<file path="src/rtl/scoreboard_ctrl_multi.sv">
// scoreboard_ctrl_multi: multi-level basketball scoreboard controller.
// Keeps a BCD score with saturation and a BCD countdown timer driven by an internal seconds tick.
// A basket is worth 3 points in the bonus window and 2 otherwise. The controller moves through
// the game levels, reports won/done at the end, and drives 7-segment codes for score, timer and level.
// Ports:
//   clk, rst_n              clock (rising edge), asynchronous active-low reset
//   start, shot, pause      level inputs; start/shot act on their rising edge
//   score_bcd, timer_bcd    BCD score (digit 0 = units in [3:0]) and seconds remaining
//   level, state            current level (1..NUM_LEVELS), FSM state code
//   done, won               game finished / final level passed
//   seg_score, seg_timer,
//   seg_level               active-high {g,f,e,d,c,b,a} segment codes of the values above
module scoreboard_ctrl_multi #(
    parameter int unsigned SCORE_DIGITS = 3,
    parameter int unsigned TIME_SEC     = 60,
    parameter int unsigned BONUS_SEC    = 15,
    parameter int unsigned NUM_LEVELS   = 2,
    parameter int unsigned THRESHOLD    = 40,
    parameter int unsigned THRESH_STEP  = 20,
    parameter int unsigned TICK_DIV     = 50000000
) (
    input  logic                      clk,
    input  logic                      rst_n,
    input  logic                      start,
    input  logic                      shot,
    input  logic                      pause,
    output logic [4*SCORE_DIGITS-1:0] score_bcd,
    output logic [7:0]                timer_bcd,
    output logic [3:0]                level,
    output logic [2:0]                state,
    output logic                      done,
    output logic                      won,
    output logic [7*SCORE_DIGITS-1:0] seg_score,
    output logic [13:0]               seg_timer,
    output logic [6:0]                seg_level
);

    localparam int unsigned     SW        = 4 * SCORE_DIGITS;
    localparam int unsigned     GW        = 7 * SCORE_DIGITS;
    localparam int unsigned     CNT_W     = (TICK_DIV > 1) ? $clog2(TICK_DIV) : 1;
    localparam logic [CNT_W-1:0] CNT_MAX  = CNT_W'(TICK_DIV - 1);
    localparam logic [7:0]      TIME_INIT = {4'(TIME_SEC / 10), 4'(TIME_SEC % 10)};
    localparam logic [SW-1:0]   SCORE_MAX = {SCORE_DIGITS{4'h9}};

    typedef enum logic [2:0] {
        S_IDLE  = 3'd0,
        S_LOAD  = 3'd1,
        S_RUN   = 3'd2,
        S_EVAL  = 3'd3,
        S_LVLUP = 3'd4,
        S_DONE  = 3'd5
    } state_e;

    state_e           state_q, state_d;
    logic [SW-1:0]    score_q, score_d;
    logic [7:0]       timer_q, timer_d;
    logic [3:0]       level_q, level_d;
    logic [CNT_W-1:0] cnt_q, cnt_d;
    logic             won_q, won_d;
    logic             done_q;
    logic             start_q, shot_q;
    logic [GW-1:0]    seg_score_q, seg_score_d;
    logic [13:0]      seg_timer_q;
    logic [6:0]       seg_level_q;

    logic             start_edge, shot_edge, tick, bonus;
    logic [7:0]       timer_dec;
    logic [6:0]       timer_bin;
    logic [31:0]      score_bin, thresh;

    // Digit to active-high {g,f,e,d,c,b,a}; non-decimal codes blank the digit
    function automatic logic [6:0] seg7(input logic [3:0] d);
        case (d)
            4'd0:    return 7'h3F;
            4'd1:    return 7'h06;
            4'd2:    return 7'h5B;
            4'd3:    return 7'h4F;
            4'd4:    return 7'h66;
            4'd5:    return 7'h6D;
            4'd6:    return 7'h7D;
            4'd7:    return 7'h07;
            4'd8:    return 7'h7F;
            4'd9:    return 7'h6F;
            default: return 7'h00;
        endcase
    endfunction

    // BCD add of a small increment with ripple carry; overflow clamps to all nines
    function automatic logic [SW-1:0] bcd_add(input logic [SW-1:0] s, input logic [3:0] inc);
        logic [SW-1:0] r;
        logic [4:0]    sum;
        logic [3:0]    c;
        r = s;
        c = inc;
        for (int i = 0; i < int'(SCORE_DIGITS); i++) begin
            sum = 5'(s[4*i +: 4]) + 5'(c);
            if (sum >= 5'd10) begin
                r[4*i +: 4] = 4'(sum - 5'd10);
                c           = 4'd1;
            end else begin
                r[4*i +: 4] = sum[3:0];
                c           = 4'd0;
            end
        end
        if (c != 4'd0) r = SCORE_MAX;
        return r;
    endfunction

    assign start_edge = start & ~start_q;
    assign shot_edge  = shot & ~shot_q;
    assign tick       = (cnt_q == CNT_MAX);
    assign timer_dec  = (timer_q[3:0] == 4'd0) ? {timer_q[7:4] - 4'd1, 4'd9}
                                               : {timer_q[7:4], timer_q[3:0] - 4'd1};
    assign timer_bin  = 7'(timer_q[7:4]) * 7'd10 + 7'(timer_q[3:0]);
    // Bonus uses the timer value before any decrement in the same cycle
    assign bonus      = (32'(timer_bin) <= BONUS_SEC);
    assign thresh     = 32'(THRESHOLD) + 32'(level_q - 4'd1) * 32'(THRESH_STEP);

    // Decoded binary score for the level threshold compare
    always_comb begin
        logic [31:0] w;
        score_bin = '0;
        w         = 32'd1;
        for (int i = 0; i < int'(SCORE_DIGITS); i++) begin
            score_bin = score_bin + 32'(score_q[4*i +: 4]) * w;
            w         = w * 32'd10;
        end
    end

    // Next-state and datapath update
    always_comb begin
        state_d = state_q;
        score_d = score_q;
        timer_d = timer_q;
        level_d = level_q;
        cnt_d   = cnt_q;
        won_d   = won_q;
        case (state_q)
            S_IDLE, S_DONE: begin
                if (start_edge) state_d = S_LOAD;
            end
            S_LOAD: begin
                score_d = '0;
                level_d = 4'd1;
                timer_d = TIME_INIT;
                cnt_d   = '0;
                won_d   = 1'b0;
                state_d = S_RUN;
            end
            S_RUN: begin
                if (!pause) begin
                    if (shot_edge) score_d = bcd_add(score_q, bonus ? 4'd3 : 4'd2);
                    if (tick) begin
                        cnt_d   = '0;
                        timer_d = timer_dec;
                        if (timer_dec == 8'h00) state_d = S_EVAL;
                    end else begin
                        cnt_d = cnt_q + CNT_W'(1);
                    end
                end
            end
            S_EVAL: begin
                if (score_bin >= thresh) begin
                    if (level_q < 4'(NUM_LEVELS)) begin
                        state_d = S_LVLUP;
                    end else begin
                        state_d = S_DONE;
                        won_d   = 1'b1;
                    end
                end else begin
                    state_d = S_DONE;
                    won_d   = 1'b0;
                end
            end
            S_LVLUP: begin
                level_d = level_q + 4'd1;
                timer_d = TIME_INIT;
                cnt_d   = '0;
                state_d = S_RUN;
            end
            default: state_d = S_IDLE;
        endcase
    end

    // Segment codes follow the next-state values so they register alongside them
    always_comb begin
        seg_score_d = '0;
        for (int i = 0; i < int'(SCORE_DIGITS); i++) begin
            seg_score_d[7*i +: 7] = seg7(score_d[4*i +: 4]);
        end
    end

    // State and output registers
    always_ff @(posedge clk or negedge rst_n) begin
        if (!rst_n) begin
            state_q     <= S_IDLE;
            score_q     <= '0;
            timer_q     <= TIME_INIT;
            level_q     <= 4'd1;
            cnt_q       <= '0;
            won_q       <= 1'b0;
            done_q      <= 1'b0;
            start_q     <= 1'b0;
            shot_q      <= 1'b0;
            seg_score_q <= {SCORE_DIGITS{7'h3F}};
            seg_timer_q <= {seg7(TIME_INIT[7:4]), seg7(TIME_INIT[3:0])};
            seg_level_q <= 7'h06;
        end else begin
            state_q     <= state_d;
            score_q     <= score_d;
            timer_q     <= timer_d;
            level_q     <= level_d;
            cnt_q       <= cnt_d;
            won_q       <= won_d;
            done_q      <= (state_d == S_DONE);
            start_q     <= start;
            shot_q      <= shot;
            seg_score_q <= seg_score_d;
            seg_timer_q <= {seg7(timer_d[7:4]), seg7(timer_d[3:0])};
            seg_level_q <= seg7(level_d);
        end
    end

    assign score_bcd = score_q;
    assign timer_bcd = timer_q;
    assign level     = level_q;
    assign state     = state_q;
    assign done      = done_q;
    assign won       = won_q;
    assign seg_score = seg_score_q;
    assign seg_timer = seg_timer_q;
    assign seg_level = seg_level_q;

endmodule

</file>
<file path="config.mk">
export PLATFORM = asap7
export DESIGN_NAME = scoreboard_ctrl_multi
export DESIGN_NICKNAME = d
export VERILOG_FILES = /design/src/rtl/scoreboard_ctrl_multi.sv
export SDC_FILE = /design/constraint.sdc
export NUM_CORES = 1
export LEC_CHECK = 0
export ABC_CLOCK_PERIOD_IN_PS = 1550
export BUFFER_PORTS_ARGS = -buffer_cell BUFx3_ASAP7_75t_R
export CORE_MARGIN = 2
export CORE_UTILIZATION = 65
export CORNER = BC
export DETAILED_ROUTE_END_ITERATION = 10
export PLACE_DENSITY = 0.95
export SYNTH_ARGS = -nofsm -noshare
export SYNTH_HDL_FRONTEND = slang
export SYNTH_SLANG_ARGS = --single-unit
</file>
<file path="constraint.sdc">
# times in ps, capacitances in fF
create_clock -name clk -period 1550 [get_ports clk]
set_clock_uncertainty 20 [all_clocks]
set_input_delay 232.5 -clock clk [delete_from_list [all_inputs] [get_ports clk]]
set_output_delay 232.5 -clock clk [all_outputs]
set_load 2 [all_outputs]
</file>
# [After elaboration in Yosys (flattened, before gate mapping)]
# Memory sizes are Yosys's and may differ from the RTL's. A register that Yosys moved wholly into a read port is not among the register bits.
# Index checks and enable logic that the tools add are counted.
[totals] word_cells=107 inputBits=5 reg_bits=57 romBits=672 mem_count=6
[classes] magnitude_cmp=6 reduce_logical=16 n_eq_ne=9 mul=4 n_addsub=15 mux=38 bitwise=4
[mem_list] name="(name not given)" depth=16 word_bits=7 read_ports=1 rd_ports_with_merged_regs=1 wr=0 line="73" text="case (d)"
[mem_list] name="(name not given)" depth=16 word_bits=7 read_ports=1 rd_ports_with_merged_regs=1 wr=0 line="73"
[mem_list] name="(name not given)" depth=16 word_bits=7 read_ports=1 rd_ports_with_merged_regs=1 wr=0 line="73"
[mem_list] name="(name not given)" depth=16 word_bits=7 read_ports=1 rd_ports_with_merged_regs=1 wr=0 line="73"
[mem_list] name="(name not given)" depth=16 word_bits=7 read_ports=1 rd_ports_with_merged_regs=1 wr=0 line="73"
[mem_list] name="(name not given)" depth=16 word_bits=7 read_ports=1 rd_ports_with_merged_regs=1 wr=0 line="73"
[ops] op="two-way mux 26 bit" n=2
[ops] op="one-hot mux 26 bit (2 select lines)" n=1
[ops] op="two-way mux 4 bit" n=12
[ops] op="two-way mux 12 bit" n=3
[ops] op="adder 6 x 32 -> 32 bit (first input constant)" n=1
[ops] op=">= comparator 12 x 32 -> 1 bit" n=1
[ops] op="multiplier 32 x 3 -> 30 bit (second input constant)" n=1
[ops] op="adder 26 x 1 -> 26 bit (second input constant)" n=1
[ops] op="== test 26 bit (second input constant)" n=1
[ops] op="two-way mux 8 bit" n=3
[ops] op="one-hot mux 12 bit (2 select lines)" n=1
[ops] op="one-hot mux 8 bit (2 select lines)" n=1
[ops] op=">= comparator 5 x 4 -> 1 bit (second input constant)" n=3
[ops] op="two-way mux 3 bit" n=5
[ops] op="adder 9 x 11 -> 12 bit" n=1
[ops] op="one-hot mux 3 bit (4 select lines)" n=1
[ops] op="subtractor 4 bit (second input constant)" n=3
[ops] op="adder 4 x 4 -> 5 bit" n=2
[ops] op="adder 4 x 8 -> 9 bit" n=1
[ops] op="== test 3 bit (second input constant)" n=3
[ops] op="multiplier 4 x 5 -> 9 bit (second input constant)" n=1
[ops] op="logical NOT 8 bit" n=1
[ops] op="one-hot mux 4 bit (2 select lines)" n=1
[ops] op="subtractor 4 x 1 -> 4 bit (second input constant)" n=2
[ops] op="other kinds (23)" n=40

# [Depth between registers and ports, before layout]
# Gate-level depths: netlist of run 1.
[depth] depth_word=27 ltp_mapped=20 ltp_nobuf=19

# [Least setup slack after synthesis of run 1]
# No wires, ideal clock.
[synth_timing] kind="reg-to-reg" startpoint="register score_q[4], in the netlist score_bcd[4]" endpoint="register done_q, in the netlist done" path_slack_ps=1040.7 path_stages_with_launch=21 synth_period_minus_slack_ps=509.3 t_arrival_ps=474.6 path_buffers=1 required_time_ps=1515.3 path_cell_list="DFFASRHQNx1 BUFx2 XOR2x2 FAx1 FAx1 INVx1 FAx1 INVx1 FAx1 INVx1 FAx1 INVx1 FAx1 AND2x2 AO21x1 OR3x1 AND4x1 OAI21x1 MAJx2 AND4x1 OA21x2"
[synth_via] elab_chain_len=7
[synth_rtl] element="start: declaration" line="55" text="logic [SW-1:0] score_q, score_d;"
[synth_rtl] element="start signal: assignment" line="210" text="score_q <= score_d;"
[synth_rtl] element="multiplier 4 x 3 -> 7 bit" line="125" text="score_bin = score_bin + 32'(score_q[4*i +: 4]) * w;"
[synth_rtl] element="adder 4 x 8 -> 9 bit" line="125"
[synth_rtl] element="adder 9 x 11 -> 12 bit" line="125"
[synth_rtl] element=">= comparator 12 x 32 -> 1 bit" line="163" text="if (score_bin >= thresh) begin"
[synth_rtl] element="two-way mux 3 bit" line="163"
[synth_rtl] element="one-hot mux 3 bit (4 select lines)" line="138" text="case (state_q)"
[synth_rtl] element="== test 3 bit" line="215" text="done_q <= (state_d == S_DONE);"
[synth_rtl] element="end signal: assignment" line="215"
[synth_rtl] element="end: declaration" line="60" text="logic done_q;"
# Every way passes these cells.
# A chain may end at the register's enable or synchronous reset.

# [Worst setup path after layout of run 1]
# Ends and elaborated chain as after synthesis.

==> impl_metrics.yaml, run 1 <==
run_status:
  outcome: "completed"
logic_synthesis:
  yosysTopAreaCellShare_pct: 39.8
  ys_types: 44
  ys.flop_type: "DFFASRHQNx1"
  ys_seq_area_share_pct: 39.8
  synth_seq_cells: 99
  synth_area_leader_cell: "DFFASRHQNx1"
  ys_top_cells_by_area: "DFFASRHQNx1, INVx1, AO21x1"
  ys_warn_count: 1
  avgSynthCellArea_sq_um: 0.133
  synthCells: 708
  synth_area_sq_um: 94.3
  async_flop_share_pct: 100
clock_network:
  htree_levels: 3
  cts_tree: "done"
  clk_pin_slew_ps: 20
  root_buffer: "BUFx4"
  cts_setup_buffers: 0
  cts_resized: 0
  clock_latency_ps: 51
  cts_sinks: 99
  hold_buffers: 0
  ctsLongestPathBuffers: 2
  cts_made_buffers: 9
run:
  cap_violations: 0
critical_path:
  max_stage_delay_ps: 77
  cp-start-kind: "register"
  crit_path_frequent_cell: "FAx1"
  path_class: "register to register"
  cpMaxStageDelayCell: "DFFASRHQNx1"
  worstPathCellList: "XOR2x2, FAx1, FAx1, INVx1, FAx1, INVx1, FAx1, INVx1, FAx1, INVx1, FAx1, AND2x2, AO21x1, OR3x1, AND4x1, OAI21x1, MAJx2, AND4x1, OA21x2"
  worstSetupEndpointType: "register"
  critPathRequiredTime_ps: 1567
  path_buf_inv: 4
  arrival_ps: 576
  cp_top_family: "adder cells"
  cp_max_fo: 13
sta:
  min_period_ps: 558
  rsz0062_at_grt: "no"
  fin_hold_ws_ps: 24.4
  setup_viol_count_final: 0
  hold_violations: 0
  setup_tns_ps: 0
  slew_violations: 0
  worst_pin_slew_ps: 170
  fin_ws_ps: 992
  fmaxAchievable_ghz: 1.79
  slew_headroom_pct: 47.0
  fin_crit_sh_pct: 36.0
final_layout:
  num-fill-cells: 693
  finalNonFillerCells: 951
  antenna_cells: 0
  area_delta_synth_final_pct: 13.4
  final_cell_area_sq_um: 107
  final_util_pct: 75.1
  num-nets-final: 870
  drive_gt1_share_pct: 31.6
routing:
  totalWireLength_mm: 1.89
  wl_per_cell_microns: 1.99
  vias: 6912
  drtIter0Drc: 274
  wl_m2_microns: 556
  m3_length_mm: 1.04
  remaining_drc_errors: 0
  postRouteAntennaNets: 0
  drt_pass1_iterations: 4
  via_per_inst: 7.27
  m4_length_microns: 245
place:
  hpwl_mm: 1.45
  numPortBuffers: 75
  gp_congestion: 0.582
  pre_cts_ws_ps: 1001
  dp_cells: 935
  place_area_sq_um: 105
grt:
  m4_usage_pct: 3.18
  grt_max_degree: 64
  grt_pass1_wl_mm: 3.03
  grt-ovfl-total: 0
  busiest_layer: "M3"
  gr-usage-m2_pct: 18.0
  gr-usage-m3_pct: 19.7
  first_global_vias: 6185
  track_usage_pct: 8.81
worst_hold_path:
  worstHoldPathType: "register to register"
floorplan:
  start_util_pct: 66.2
  die_x_microns: 16.0
  dieArea_sq_um: 257
  coreArea_sq_um: 142
  die_h_microns: 16.0
  rows: 44
  io_pins: 76
power:
  p_leak_nw: 62.8
  power_mw: 0.425
  power.density_nw_per_um2: 3970
  peakVddDrop_v: 0.00127
-- logic make-up (layout without fill, tap and decap cells) --
family	count (synthesis)	count (layout)	synth area share, %
AOI/OAI and AO/OA	175	175	20.6
xor gates and xnor gates	35	35	5.97
adders and majority gates	12	12	2.21
buffers and inverters	149	206	8.56
DFF	99	99	39.8
other	1	99	0.0464
and+or+nand+nor	237	237	22.8
-- layer usage --
metal,vias up,part of all wire (%)
M7,-,0
M2,3725,29
M3,585,55
M4,61,13
M1,2539,-
M6,0,0.11
M5,2,2.3
-- cell usage after synthesis, drive strengths merged, types with 2 or more instances --
cell type and count:
AND2 41, AND3 31, AND4 12, AND5 2, AO21 53, AO22 3
AO221 5, AO32 2, AOI21 8, AOI22 5, BUF 35, DFFASRHQN 99
FA 7, INV 114, MAJ 5, NAND2 37, NOR2 28, OA21 41
OA211 19, OA22 2, OA222 2, OA31 3, OAI21 28, OR2 25
OR3 47, OR4 10, OR5 2, XNOR2 23, XOR2 12
-- worst paths after layout --
kind | slack (ps) | start | cells after the start | to
setup / recovery | 992 | score_bcd[4] | 19 | done
max in group asynchronous | 1183 | rst_n | 2 | seg_score[10]
min in group asynchronous | 187 | rst_n | 1 | cnt_q[15]
hold / removal | 24 | cnt_q[13] | 1 | cnt_q[13]
setup reg to reg | 992 | score_bcd[4] | 19 | done
hold reg to reg | 24 | cnt_q[13] | 1 | cnt_q[13]
-- worst reg2reg max path: cells and delay by family (launching register included) --
family	cells	stage delay (ps)
compound gates	3	45
xor+xnor	1	42
fa+ha+maj	7	218
buf+inv	4	50
flops	1	77
simple gates	4	95
-- layout make-up --
type	count	area, sq um	area share (%)
tie cells	99	4.33	4.05
flip-flops and latches	99	37.5	35.1
multi-input cells	459	48.7	45.5
clock buffers	14	1.92	1.80
well taps	88	2.57	2.40
inverters	114	5.10	4.77
repair buffers	76	6.65	6.22
clock inverters	2	0.146	0.136
-- where the power goes --
group,internal (mW),total [mW],switching [mW]
Sequential,0.104,0.129,0.0253
Clock,0.0327,0.0644,0.0317
Combinational,0.115,0.231,0.116
Total,0.252,0.425,0.173
-- sequential cells by signal, summed over array words and instances, names as in the netlist --
| register | flops |
|---|---|
| shot_q | 1 |
| timer_bcd | 8 |
| seg_score | 21 |
| state | 3 |
| score_bcd | 12 |
| seg_level | 7 |
| level | 4 |
| won | 1 |
| done | 1 |
| cnt_q | 26 |
| seg_timer | 14 |
| start_q | 1 |
-- cells in the final DEF (no fill, tap or decap), drive strengths merged --
master,instances
NAND3,1
OAI21,28
AOI211,1
OR5,2
AND3,31
OA21,41
NOR2,28
NAND2,37
TIEHI,99
OA31,3
AND4,12
AO31,1
AOI221,1
AO222,1
AOI22,5
OA222,2
MAJ,5
AO32,2
NOR3,1
OR2,25
DFFASRHQN,99
AO221,5
OA211,19
AND2,41
INV,116
OA22,2
BUF,90
AO22,3
AO21,53
XNOR2,23
XOR2,12
FA,7
OR4,10
AOI21,8
OR3,47
AND5,2
Power figures use the tool's default switching activity.
==> run 2: changes to the inputs <==
- ABC_CLOCK_PERIOD_IN_PS: 1550 -> 590
- CORE_UTILIZATION: 65 -> 60
- PLACE_DENSITY: 0.95 -> 0.92
- clock period: 1550 -> 590 ps (I/O delays scaled with it)
==> impl_metrics.yaml, run 2 (synthesis results as in run 1) <==
power:
  power.internal_mw: 0.630
  power.density_nw_per_um2: 10100
  sequentialPowerShare_pct: 31.1
  switching_share_pct: 41.7
  power_mw: 1.08
  p_leak_nw: 62.7
  switchingPower_mw: 0.451
  peakVddDrop_v: 0.00278
  comb_power_share_pct: 56.3
  p_clk_share_pct: 12.7
final_layout:
  top_register: "cnt_q"
  drive_gt1_share_pct: 31.8
  antenna_cells: 0
  final_cell_area_sq_um: 107
  layout_commonest_cell: "INVx1"
  num-nets-final: 873
  mostFrequentLayoutCells: "INVx1, DFFASRHQNx1, TIEHIx1"
  finalNonFillerCells: 955
  final_util_pct: 70.4
  area_delta_synth_final_pct: 13.1
  largest_reg_flops: 26
grt:
  grt-ovfl-total: 0
  first_global_vias: 6083
  grt_pass1_wl_mm: 2.94
  track_usage_pct: 7.97
  grt_max_degree: 71
critical_path:
  critPathRequiredTime_ps: 608
  cpMaxStageDelayCell: "DFFASRHQNx1"
  cp_top_family: "adder cells"
  r2r-start: "score_bcd[9]"
  cp_max_fo: 10
  crit_path_frequent_cell: "FAx1"
  cp-start-kind: "register"
  path_buf_inv: 5
  worstReg2RegEnd: "done"
  rr_worst_depth: 19
  path_class: "register to register"
  worstSetupEndpointType: "register"
  rrSetupSlack_ps: 51
  arrival_ps: 556
  max_stage_delay_ps: 67
  worstPathCellList: "INVx1, FAx1, FAx1, INVx1, FAx1, INVx1, FAx1, INVx1, FAx1, INVx1, FAx1, AND2x2, AO21x1, OR3x1, AND4x1, OAI21x1, MAJx2, AND4x1, OA21x2"
floorplan:
  coreArea_sq_um: 152
  start_util_pct: 62.2
  die_h_microns: 16.5
  io_pins: 76
  dieArea_sq_um: 273
  rows: 45
  die_x_microns: 16.5
routing:
  wl_m2_microns: 583
  via_per_inst: 7.10
  top_layer_used: "M5"
  totalWireLength_mm: 1.81
  m3_length_microns: 970
  m4_length_microns: 232
  wl_per_cell_microns: 1.89
  remaining_drc_errors: 0
  drtIter0Drc: 211
  vias: 6779
  postRouteAntennaNets: 0
  drt_pass1_iterations: 6
clock_network:
  htree_levels: 3
  hold_buffers: 0
  cts_made_buffers: 9
  clock_latency_ps: 51
  cts_sinks: 99
  ctsLongestPathBuffers: 2
  cts_resized: 0
  cts_setup_buffers: 0
  root_buffer: "BUFx4"
  cts_tree: "done"
  clk_pin_slew_ps: 21
place:
  place_area_sq_um: 105
  hpwl_mm: 1.39
  gp_congestion: 0.574
  numPortBuffers: 75
  dp_cells: 940
sta:
  setup_viol_count_final: 0
  slew_headroom_pct: 26.7
  rsz0062_at_grt: "no"
  setup_tns_ps: 0
  worst_pin_slew_ps: 235
  fin_crit_sh_pct: 91.3
  min_period_ps: 539
  slew_violations: 0
  fmaxAchievable_ghz: 1.86
  hold_violations: 0
run:
  cap_violations: 0
worst_hold_path:
  whs_path_depth: 1
  min_from: "shot"
  worstHoldPathType: "input port to register"
  hold_end: "shot_q"
run_status:
  outcome: "completed"
[run 2: how the worst max path moves through the flow]
stage            startpoint  endpoint  cells past startpoint
2_1_floorplan  score_bcd[4]      done                     20
3_3_place_gp   score_bcd[9]      done                     19
3_5_place_dp   score_bcd[9]      done                     19
4_1_cts        score_bcd[9]      done                     19
5_1_grt        score_bcd[9]      done                     19
6_report       score_bcd[9]      done                     19
[run 2: worst reg2reg max path, stage delays in order, from the launching register on]
cell and delay [ps]:
DFFASRHQNx1 67, INVx1 31, FAx1 57, FAx1 26, INVx1 13, FAx1 17, INVx1 12, FAx1 18
INVx1 12, FAx1 17, INVx1 12, FAx1 66, AND2x2 31, AO21x1 16, OR3x1 20, AND4x1 15
OAI21x1 10, MAJx2 17, AND4x1 28, OA21x2 20
[run 2: layout make-up]
cell class / count / area [sq um]
multi-input cells: 459 / 48.7
fillers: 826 / 44.9
flip-flops and latches: 99 / 37.5
repair buffers: 79 / 6.91
inverters: 114 / 5.10
tie cells: 99 / 4.33
well taps: 90 / 2.62
clock buffers: 11 / 1.22
clock inverters: 4 / 0.306
[run 2: through the flow]
step	setup WS, ps	hold WS (ps)
finish	51.4	16.1
global route	32.2	12.3
CTS	51.0	15.2
detailed placement	55.1	23.4
global placement	69.5	22.4
floorplan	80.7	20.4
[run 2: routing by layer]
layer / vias to the layer above / global-route usage [%]
M4: 59 / 3.21
M5: 0 / 1.10
M1: 2543 / -
M6: 0 / 0
M7: - / 0
M2: 3706 / 17.1
M3: 471 / 17.1
[run 2: power by group through the flow]
stage | clock network [mW] | registers [mW] | logic (mW)
6_report | 0.137 | 0.336 | 0.608
5_1_grt | 0.146 | 0.340 | 0.633
2_1_floorplan | 0 | 0.311 | 0.542
3_5_place_dp | 0 | 0.342 | 0.606
3_3_place_gp | 0 | 0.341 | 0.601
4_1_cts | 0.138 | 0.336 | 0.608
==> run 3: changes to the inputs <==
- ABC_CLOCK_PERIOD_IN_PS: 590 -> 570
- CORE_UTILIZATION: 60 -> 55
- PLACE_DENSITY: 0.92 -> 0.86
- clock period: 590 -> 570 ps (I/O delays scaled with it)
==> impl_metrics.yaml, run 3 (synthesis results as in run 1) <==
run_status:
  outcome: "completed"
grt:
  grt_max_degree: 82
  first_global_vias: 6021
  track_usage_pct: 7.62
  grt-ovfl-total: 0
  grt_pass1_wl_mm: 2.90
routing:
  m3_length_microns: 920
  wl_m2_microns: 608
  wl_per_cell_microns: 1.87
  m4_length_microns: 222
  totalWireLength_mm: 1.80
  postRouteAntennaNets: 0
  vias: 6615
  remaining_drc_errors: 0
  via_per_inst: 6.88
  drt_pass1_iterations: 4
  drtIter0Drc: 184
sta:
  hold_violations: 0
  slew_violations: 0
  fin_crit_sh_pct: 92.1
  fmaxAchievable_ghz: 1.91
  slew_headroom_pct: 65.4
  worst_pin_slew_ps: 111
  setup_viol_count_final: 0
  fin_hold_ws_ps: 13.5
  rsz0062_at_grt: "no"
  setup_tns_ps: 0
  min_period_ps: 525
power:
  p_clk_share_pct: 15.6
  power.internal_mw: 0.692
  peakVddDrop_v: 0.00271
  sequentialPowerShare_pct: 29.7
  p_leak_nw: 63.8
  switchingPower_mw: 0.466
  comb_power_share_pct: 54.7
  switching_share_pct: 40.3
  power.density_nw_per_um2: 10700
critical_path:
  cp_max_fo: 7
  critPathRequiredTime_ps: 587
  path_class: "register to register"
  max_stage_delay_ps: 63
  cpMaxStageDelayCell: "FAx1"
  worstSetupEndpointType: "register"
  arrival_ps: 542
  worstPathCellList: "INVx1, FAx1, FAx1, INVx1, FAx1, INVx1, FAx1, INVx1, FAx1, INVx1, FAx1, AND2x2, AO21x1, OR3x1, AND4x1, OAI21x1, MAJx2, AND4x1, OA21x2"
  crit_path_frequent_cell: "FAx1"
  cp-start-kind: "register"
clock_network:
  clk_pin_slew_ps: 21
  cts_setup_buffers: 0
  hold_buffers: 0
  ctsLongestPathBuffers: 2
  clock_latency_ps: 50
  cts_tree: "done"
  root_buffer: "BUFx4"
  cts_made_buffers: 9
  cts_resized: 0
  htree_levels: 3
  cts_sinks: 99
final_layout:
  area_delta_synth_final_pct: 14.4
  top_register: "cnt_q"
  num-nets-final: 875
  antenna_cells: 0
  largest_reg_flops: 26
  layout_commonest_cell: "INVx1"
  drive_gt1_share_pct: 32.0
  mostFrequentLayoutCells: "INVx1, DFFASRHQNx1, TIEHIx1"
floorplan:
  die_h_microns: 17.1
  start_util_pct: 57.1
  dieArea_sq_um: 292
  die_x_microns: 17.1
  rows: 47
  io_pins: 76
  coreArea_sq_um: 165
place:
  hpwl_mm: 1.36
  numPortBuffers: 75
  gp_congestion: 0.558
worst_hold_path:
  worstHoldPathType: "input port to register"
run:
  cap_violations: 0
## run 3: final cells by class
class	count	area, sq um
clock buffers	15	2.08
repair buffers	81	7.32
well taps	94	2.74
flip-flops and latches	99	37.5
inverters	114	5.10
multi-input cells	459	48.7
tie cells	99	4.33
clock inverters	1	0.102
fillers	904	57.3
## run 3: path summary, 6_finish.rpt
kind,end,slack [ps],from,cells past startpoint
min,shot_q,13,shot,1
max in group asynchronous,seg_score[19],413,rst_n,2
min in group asynchronous,seg_timer[6],28,rst_n,1
max reg2reg,done,45,score_bcd[3],19
min reg2reg,cnt_q[13],24,cnt_q[13],1
max,done,45,score_bcd[3],19
## run 3: layer usage
metal / track usage (%) / part of all wire [%] / up-vias
M7: 0 / 0 / -
M6: 0 / 0 / 0
M5: 1.78 / 2.5 / 0
M4: 3.06 / 12 / 51
M3: 15.7 / 51 / 386
M2: 16.5 / 34 / 3630
M1: - / - / 2548
## run 3: worst max-delay path, delay by kind of cell (launching register included)
kind / cells / cell delay [ps]
fa+ha+maj: 7 / 215
simple gates: 4 / 92
compound gates: 3 / 45
flops: 1 / 57
buf+inv: 5 / 82
## run 3: per-stage QoR
stage	total power, mW	setup WS (ps)	area [sq um]	utilization, %	std cells
global route	1.20	24.9	108	65.3	962
floorplan	0.882	60.7	98.6	-	806
CTS	1.16	45.1	108	65.1	961
global placement	0.979	55.8	105	63.8	945
finish	1.16	45.1	108	65.3	962
detailed placement	0.984	48.3	105	63.8	945
## run 3: power groups by stage
stage	Clock (mW)	Combinational [mW]	Sequential, mW
5_1_grt	0.190	0.663	0.349
6_report	0.181	0.634	0.344
3_5_place_dp	0	0.633	0.351
2_1_floorplan	0	0.561	0.322
4_1_cts	0.183	0.634	0.344
3_3_place_gp	0	0.629	0.350
